File: config.mk
export PLATFORM = asap7
export DESIGN_NAME = dsp_addsub_pipe
export DESIGN_NICKNAME = d
export VERILOG_FILES = /design/src/rtl/dsp_addsub_pipe.sv
export SDC_FILE = /design/constraint.sdc
export NUM_CORES = 1
export LEC_CHECK = 0
export BUFFER_PORTS_ARGS = -buffer_cell BUFx4_ASAP7_75t_R
export CORE_ASPECT_RATIO = 1.4
export CORE_MARGIN = 1.5
export CORE_UTILIZATION = 35
export CORNER = BC
export DETAILED_ROUTE_END_ITERATION = 12
export PLACE_DENSITY = 0.65
export SKIP_CTS_REPAIR_TIMING = 1
export SLEW_MARGIN = 20
export SYNTH_ARGS = -nofsm -noshare
export SYNTH_HDL_FRONTEND = slang
export SYNTH_SLANG_ARGS = --single-unit
export TNS_END_PERCENT = 10
File: constraint.sdc
# times in ps, capacitances in fF
create_clock -name clk -period 491 [get_ports clk]
set_clock_uncertainty 10 [all_clocks]
set_input_delay 73.65 -clock clk [delete_from_list [all_inputs] [get_ports clk]]
set_output_delay 73.65 -clock clk [all_outputs]
set_load 3 [all_outputs]
File: src/rtl/dsp_addsub_pipe.sv
// Pipelined add/sub/accumulate unit: one 16-bit slice per stage with the
// inter-slice carry registered, a global stall on output backpressure.
module dsp_addsub_pipe #(
  parameter int WIDTH = 32
) (
  input  logic             clk,
  input  logic             rst_n,
  input  logic             in_valid,
  output logic             in_ready,
  input  logic [1:0]       op,
  input  logic [WIDTH-1:0] a_in,
  input  logic [WIDTH-1:0] b_in,
  output logic             out_valid,
  input  logic             out_ready,
  output logic [WIDTH-1:0] sum,
  output logic             carry_out,
  output logic             overflow,
  output logic [WIDTH-1:0] acc_out
);

  localparam int LAT = WIDTH / 16;

  typedef enum logic [1:0] {
    OP_ADD  = 2'b00,
    OP_SUB  = 2'b01,
    OP_ACC  = 2'b10,
    OP_LOAD = 2'b11
  } op_e;

  // Stage k holds slices 0..k of the result plus the full operands of its beat.
  logic [LAT-1:0]   st_valid;
  logic [LAT-1:0]   st_carry;
  op_e              st_op  [LAT];
  logic [WIDTH-1:0] st_a   [LAT];
  logic [WIDTH-1:0] st_b   [LAT];
  logic [WIDTH-1:0] st_sum [LAT];

  logic [WIDTH-1:0] acc;
  logic [WIDTH-1:0] b_eff;
  logic             cin;
  logic             advance;
  logic             acc_busy;
  logic [WIDTH-1:0] nxt_sum [LAT];
  logic [LAT-1:0]   nxt_carry;

  // Operand B after op decode: inverted for SUB, the accumulator for ACC,
  // zero for LOAD so the LOAD beat carries no carry or overflow.
  always_comb begin
    // NOTE: every always_comb output gets a default first so no path can
    // leave it unassigned and infer a latch.
    b_eff = b_in;
    cin   = 1'b0;
    unique case (op_e'(op))
      OP_ADD:  b_eff = b_in;
      OP_SUB:  begin b_eff = ~b_in; cin = 1'b1; end
      OP_ACC:  b_eff = acc;
      OP_LOAD: b_eff = '0;
    endcase
  end

  always_comb begin
    nxt_sum[0] = '0;
    {nxt_carry[0], nxt_sum[0][15:0]} =
      {1'b0, a_in[15:0]} + {1'b0, b_eff[15:0]} + 17'(cin);
    for (int k = 1; k < LAT; k++) begin
      nxt_sum[k] = st_sum[k-1];
      {nxt_carry[k], nxt_sum[k][16*k +: 16]} =
        {1'b0, st_a[k-1][16*k +: 16]} + {1'b0, st_b[k-1][16*k +: 16]} +
        17'(st_carry[k-1]);
    end
  end

  // Any ACC/LOAD in flight blocks new beats so ACC always reads a settled acc.
  always_comb begin
    acc_busy = 1'b0;
    for (int k = 0; k < LAT; k++) begin
      if (st_valid[k] && (st_op[k] == OP_ACC || st_op[k] == OP_LOAD)) acc_busy = 1'b1;
    end
  end

  assign out_valid = st_valid[LAT-1];
  assign advance   = !(out_valid && !out_ready);
  assign in_ready  = advance && !acc_busy;

  always_ff @(posedge clk or negedge rst_n) begin
    if (!rst_n) begin
      // NOTE: stage data is reset along with the valids because sum,
      // carry_out and overflow must read 0 the moment rst_n falls.
      st_valid <= '0;
      st_carry <= '0;
      for (int k = 0; k < LAT; k++) begin
        st_op[k]  <= OP_ADD;
        st_a[k]   <= '0;
        st_b[k]   <= '0;
        st_sum[k] <= '0;
      end
    end else if (advance) begin
      // NOTE: non-blocking assignments so each stage captures its
      // neighbour's pre-edge value and the shift is order-independent.
      st_valid[0] <= in_valid && in_ready;
      st_op[0]    <= op_e'(op);
      st_a[0]     <= a_in;
      st_b[0]     <= b_eff;
      st_sum[0]   <= nxt_sum[0];
      st_carry[0] <= nxt_carry[0];
      for (int k = 1; k < LAT; k++) begin
        st_valid[k] <= st_valid[k-1];
        st_op[k]    <= st_op[k-1];
        st_a[k]     <= st_a[k-1];
        st_b[k]     <= st_b[k-1];
        st_sum[k]   <= nxt_sum[k];
        st_carry[k] <= nxt_carry[k];
      end
    end
  end

  // The accumulator commits only when its ACC/LOAD result leaves the block.
  always_ff @(posedge clk or negedge rst_n) begin
    if (!rst_n) begin
      acc <= '0;
    end else if (out_valid && out_ready) begin
      if (st_op[LAT-1] == OP_ACC)  acc <= st_sum[LAT-1];
      if (st_op[LAT-1] == OP_LOAD) acc <= st_a[LAT-1];
    end
  end

  assign sum       = st_sum[LAT-1];
  assign acc_out   = acc;
  assign carry_out = st_carry[LAT-1] && (st_op[LAT-1] != OP_LOAD);
  assign overflow  = (st_op[LAT-1] != OP_LOAD) &&
                     (st_a[LAT-1][WIDTH-1] == st_b[LAT-1][WIDTH-1]) &&
                     (st_sum[LAT-1][WIDTH-1] != st_a[LAT-1][WIDTH-1]);

endmodule

# Yosys cells after proc, flatten, opt, wreduce, memory -nomap -nowiden
# Cells that the tools add are included.
# classes
n_mux	6
reduce_logical	17
n_bitwise	1
eq_ne	10
addsub	4
# ops
cell	count
$pmux W32 S4	1
$mux W32	2
$add A16 B16 Y17	2
$add A17 B1 Y17	2
$not A32 Y32	1
$eq A2 B2 Y1 const B	6
$logic_and A1 B1 Y1	9
$logic_not A1 Y1	3
$mux W1	3
$eq A2 B1 Y1 const B	1
$logic_not A2 Y1	1
$logic_or A1 B1 Y1	2
$ne A2 B2 Y1 const B	1
$reduce_and A2 Y1	1
$reduce_bool A2 Y1	1
$eq A1 B1 Y1	1
$ne A1 B1 Y1	1
# totals
ff_bits	216
wordCells	49
input_bits	70

# Depth between registers and ports, before layout
# logic_depth
depth_word	8
ltp_mapped	17
mapped_depth_nobuf	14

# Least setup slack after synthesis
# Ideal clock, no wire load.
# synth_path
path_kind	input -> register
from	in op[0]
to	reg st_sum (netlist bit nxt_sum[8])
path_buffers	4
t_required_ps	466.3
t_arrival_ps	434.9
path_slack_ps	31.3
path_stages	17
path_cell_list	BUFx12f > BUFx12f > BUFx2 > BUFx2 > XNOR2x2 > OA22x2 > FAx1 > FAx1 > INVx1 > AND4x1 > OR4x1 > OA221x2 > AO32x1 > AND2x2 > AO21x1 > XOR2x2 > AO21x1
# synth_between
elab_chain_cells	4
# synth_rtl
item	line	source
from (decl)	10	input logic [1:0] op,
$eq A2 B2 Y1 (tied with other cells)	53	unique case (op_e'(op))
$pmux W32 S4	53	
$add A16 B16 Y17	64	{1'b0, a_in[15:0]} + {1'b0, b_eff[15:0]} + 17'(cin);
$add A17 B1 Y17 (*)	64	
to (signal, indexed assignment)	111	st_sum[k] <= nxt_sum[k];
to (decl)	36	logic [WIDTH-1:0] st_sum [LAT];
# Every way passes the cells marked *; elsewhere a longest branch is shown, timed or not.
# A chain may end at the register's enable or synchronous reset.

# Final worst setup path
# Ends and elaborated chain as after synthesis.

==> impl.org <==
** Outcome
- Outcome :: finished, final reports clean

** Critical path
- Worst reg-to-reg setup slack :: about 140 ps
- Delay of the slowest cell on the worst path :: about 38 ps
- Among all stages on the critical path, the largest delay is contributed by BUFx4_ASAP7_75t_R.
- Worst EP arrival :: 416 ps
- The critical path runs through a total of 15 cells.
- Traced cell by cell, the critical path runs through BUFx4, INVx8, NAND2x2, BUFx3, OAI22x1, FAx1, INVx1, AND4x1, OR4x1, OA221x2, AO32x1, AND2x2, AO21x1, XOR2x2, AO21x1.
- The worst setup path is of the in -> reg kind.
- Most frequent cell on the critical path :: AO21x1_ASAP7_75t_R
- The worst setup path is launched from an input pin.
- CP required :: 522 ps
- Crit-path leading delay family :: buffers and inverters
- Kind of capture point of the worst setup path :: register
- The number of buffers and inverters on the critical path is 4.
- In this run the worst path has a maximum fanout of 28.
- Worst R2R Path Depth :: 13

** Finish
- Post-synthesis to final-layout area growth :: 20.0%
- The final layout contains ~1.4k nets.
- Fraction of final layout cells sized beyond drive strength 1 :: ~38%
- The number of antenna diodes in the final layout is 0.

** Global routing
- The first global-routing pass estimated just over 5000 um of wire.
- Via count of the first global-routing pass :: roughly 9.2k
- In the global route stage, overall resource usage came out at between 7 and 8%.
- Largest net degree at the start of global routing :: between 80 and 90
- After global routing the overflow that remains totals 0.

** Route
- For this block, the via count after detailed routing is ~10k.
- The detailed router finished its first iteration with 231 violations.
- In the routed layout, each cell is associated on average with a via count of around 6.8.
- For this run, design rule violations remaining after detail routing come to 0.
- First-pass iteration count of the detailed router :: 4
- Wire length per cell :: about 2.3 um
- Wires add up to approximately 3300 um.
- Final ANT Viol Nets :: 0

** Floorplanning
- Floorplan core area :: 418 um^2
- Num rows :: between 80 and 90
- Die Footprint :: ~560 um^2
- Starting density of the core :: between 30% and 40%
- Die Span X :: about 20 um
- Pin placement for this block handled ~140 I/O pins.
- Floorplan die height :: around 27 um

** Synth
- Flop and latch count out of synthesis :: 169
- By area the synthesized netlist is led by DFFASRHQNx1_ASAP7_75t_R, AO21x1_ASAP7_75t_R, OA21x2_ASAP7_75t_R.
- Avg Cell Area, Syn :: ~0.15 um^2
- After synthesis, the largest area contributor takes up 43.1% of total cell area.
- Synthesis produced 1007 cells.
- Seq/Total Area, Yosys :: a little over two fifths
- Summing every instance area after synthesis gives around 150 um^2.
- Post-synth cell types :: 48
- Post-synth top area cell :: DFFASRHQNx1_ASAP7_75t_R
- Counting flops with an async set or reset pin after synthesis yields a share of 100%.
- Total of warnings raised by yosys :: 1
- For this run, the leading register cell type out of synthesis is DFFASRHQNx1_ASAP7_75t_R.

** STA
- The tightest hold path in the finished design has a slack of ~19 ps.
- In this run the tightest slew margin relative to its limit is around 27%.
- Setup repair after global routing missed its margin :: no
- Slew of the pin with the lowest slew margin :: about 230 ps
- Static timing analysis puts the maximum clock frequency at ~2.6 GHz.
- For the finished layout, the period the worst path requires is around 380 ps.
- Final critical-path share of the clock period :: between 70 and 80%
- The number of hold violations in the final report is 0.
- Final setup fails :: 0
- Total count of max-transition violations in the final report :: 0
- After routing, the total negative slack on setup checks comes to 0 ps.

** Power
- In this run the power density over the cells is ~19000 mW/mm^2.
- Net switching is between 30% and 40% of the power.
- VDD sags by at most 4.61 mV.
- For this design the static power due to leakage is 94.4 nW.
- Final Power :: approximately 0.0034 W
- Psw :: 0.00122 W
- Cell internal power was estimated by the tool at about 0.0022 W.
- Clock power share :: between 10% and 20%
- Part of the power in combinational logic :: about 49%
- In this run, flip-flops and latches consume between 30% and 40% of the power.

** Placement
- Once detailed placement completed, the half-perimeter wirelength came to around 2400 um.
- GP Congestion :: 0.530
- Buffers placed on the I/O ports in this run total approximately 140.

** Run
- Max cap viols :: 0

** Clock tree
- Clock transition at path regs :: 16 ps
- Counting along the longest clock path gives a buffer depth of 2.
- Counting the buffers created by CTS gives 17.
- Cell chosen for the clock root :: BUFx8_ASAP7_75t_R
- Number of sinks on the clock net :: 169
- TritonCTS clock tree :: done
- The clock reaches the later pin of the worst-skew pair after 62 ps.
- Htree depth :: 4

** Min path
- The worst hold path passes through 2 cells.
- Tightest Hold Check Type :: in -> reg
through the flow:
step	instance area (um^2)	instances	util [%]	worst slack, ps
after detailed placement	171	1437	41.0	52.2
after global placement	171	1437	41.0	56.5
final	178	1468	42.7	106
after floorplan	156	1175	-	31.3
after CTS	178	1468	42.7	113
after global routing	178	1468	42.7	101
path summary, 6_finish.rpt:
check	startpoint	endpoint
max in group asynchronous	rst_n	nxt_sum[5]
hold / removal	a_in[19]	st_a[51]
hold reg to reg	st_a[36]	st_a[4]
min in group asynchronous	rst_n	sum[14]
setup reg to reg	st_b[48]	sum[30]
setup / recovery	op[0]	nxt_sum[8]
synthesized netlist by cell type (2+ instances only):
library cell / n
OA222x2_ASAP7_75t_R: 17
BUFx2_ASAP7_75t_R: 58
AOI21x1_ASAP7_75t_R: 54
XNOR2x1_ASAP7_75t_R: 6
BUFx4f_ASAP7_75t_R: 2
XOR2x1_ASAP7_75t_R: 6
AND4x1_ASAP7_75t_R: 8
XNOR2x2_ASAP7_75t_R: 45
DFFASRHQNx1_ASAP7_75t_R: 169
OA22x2_ASAP7_75t_R: 2
MAJx2_ASAP7_75t_R: 22
OA21x2_ASAP7_75t_R: 73
AO21x1_ASAP7_75t_R: 96
AND3x1_ASAP7_75t_R: 12
OR4x1_ASAP7_75t_R: 9
AO21x2_ASAP7_75t_R: 5
BUFx3_ASAP7_75t_R: 3
BUFx12f_ASAP7_75t_R: 2
AO32x1_ASAP7_75t_R: 2
OR2x2_ASAP7_75t_R: 20
OAI22x1_ASAP7_75t_R: 8
FAx1_ASAP7_75t_R: 4
NOR2x1_ASAP7_75t_R: 84
OR3x1_ASAP7_75t_R: 14
AO31x2_ASAP7_75t_R: 3
AO221x1_ASAP7_75t_R: 2
XOR2x2_ASAP7_75t_R: 30
AND2x2_ASAP7_75t_R: 69
NAND2x1_ASAP7_75t_R: 75
OA211x2_ASAP7_75t_R: 5
INVx1_ASAP7_75t_R: 83
OA221x2_ASAP7_75t_R: 2
AOI211x1_ASAP7_75t_R: 2
sequential cells by signal (all words and copies together) (netlist names):
signal    cells
acc_out      32
st_b         17
st_carry      2
st_op         4
st_valid      2
st_a         64
nxt_sum      16
sum          32
per-layer routing:
layer / wire length (um) / vias to the layer above / GRT usage, %
M7: 0 / - / 0
M1: - / 3682 / -
M2: 1240 / 5740 / 15.9
M4: 256 / 81 / 2.20
M6: 3 / 0 / 0
M5: 89 / 2 / 2.15
M3: 1710 / 448 / 15.0
worst reg2reg max path, stage delays in order (launching register included):
cell and delay (ps):
DFFASRHQNx1_ASAP7_75t_R 46, INVx1_ASAP7_75t_R 14, FAx1_ASAP7_75t_R 21, INVx1_ASAP7_75t_R 16, FAx1_ASAP7_75t_R 24, MAJx2_ASAP7_75t_R 27, MAJx2_ASAP7_75t_R 22, MAJx2_ASAP7_75t_R 23
OA221x2_ASAP7_75t_R 31, OR4x1_ASAP7_75t_R 31, AO21x1_ASAP7_75t_R 22, NAND2x1_ASAP7_75t_R 12, XNOR2x2_ASAP7_75t_R 22, AO21x1_ASAP7_75t_R 13
cells by family after synthesis:
kind of cell | synth area share, %
AO/OA/AOI/OAI | 20.6
buffers and inverters | 6.21
AND/OR/NAND/NOR | 18.0
flip-flops | 43.1
adder cells (fa/ha/maj) | 2.49
other | 0.0294
XOR/XNOR | 9.51
power by group through the flow:
stage / Clock (W) / Sequential [W] / Combinational (W)
4_1_cts: 0.000625 / 0.00111 / 0.00169
3_5_place_dp: 0 / 0.00112 / 0.00169
2_1_floorplan: 0 / 0.00105 / 0.00139
5_1_grt: 0.000641 / 0.00113 / 0.00176
3_3_place_gp: 0 / 0.00112 / 0.00167
6_report: 0.000616 / 0.00111 / 0.00168
area by class of cell:
type / instances / area (um^2)
clock buffer: 22 / 6.42
inverter: 85 / 3.83
tie: 169 / 7.39
tap: 178 / 5.19
timing repair buffer: 150 / 15.3
sequential: 169 / 64.1
clock inverter: 9 / 0.729
multi-input combinational: 686 / 75.3
fill: 2026 / 240
layout by cell type, fill, tap and decap left out, drive strengths merged:
master,synthesis,routed
AND3,12,12
AOI211,2,2
AO32,2,2
OA31,1,1
AND2,70,70
NOR3,1,1
AND4,8,8
OAI21,1,1
OA222,17,17
AO221,2,2
OA21,73,73
AOI21,54,54
FA,4,4
XOR2,36,36
INV,85,94
OAI22,8,8
AO22,1,1
AO21,101,101
XNOR2,51,51
BUF,66,172
MAJ,22,22
OA211,5,5
NAND2,76,76
DFFASRHQN,169,169
TIEHI,1,169
AOI221,1,1
NOR2,84,84
OR4,9,9
OR2,21,21
OA221,2,2
OR3,14,14
AO211,1,1
AND5,2,2
OA22,2,2
AO31,3,3
No activity file was read; power rests on OpenSTA's default activity.
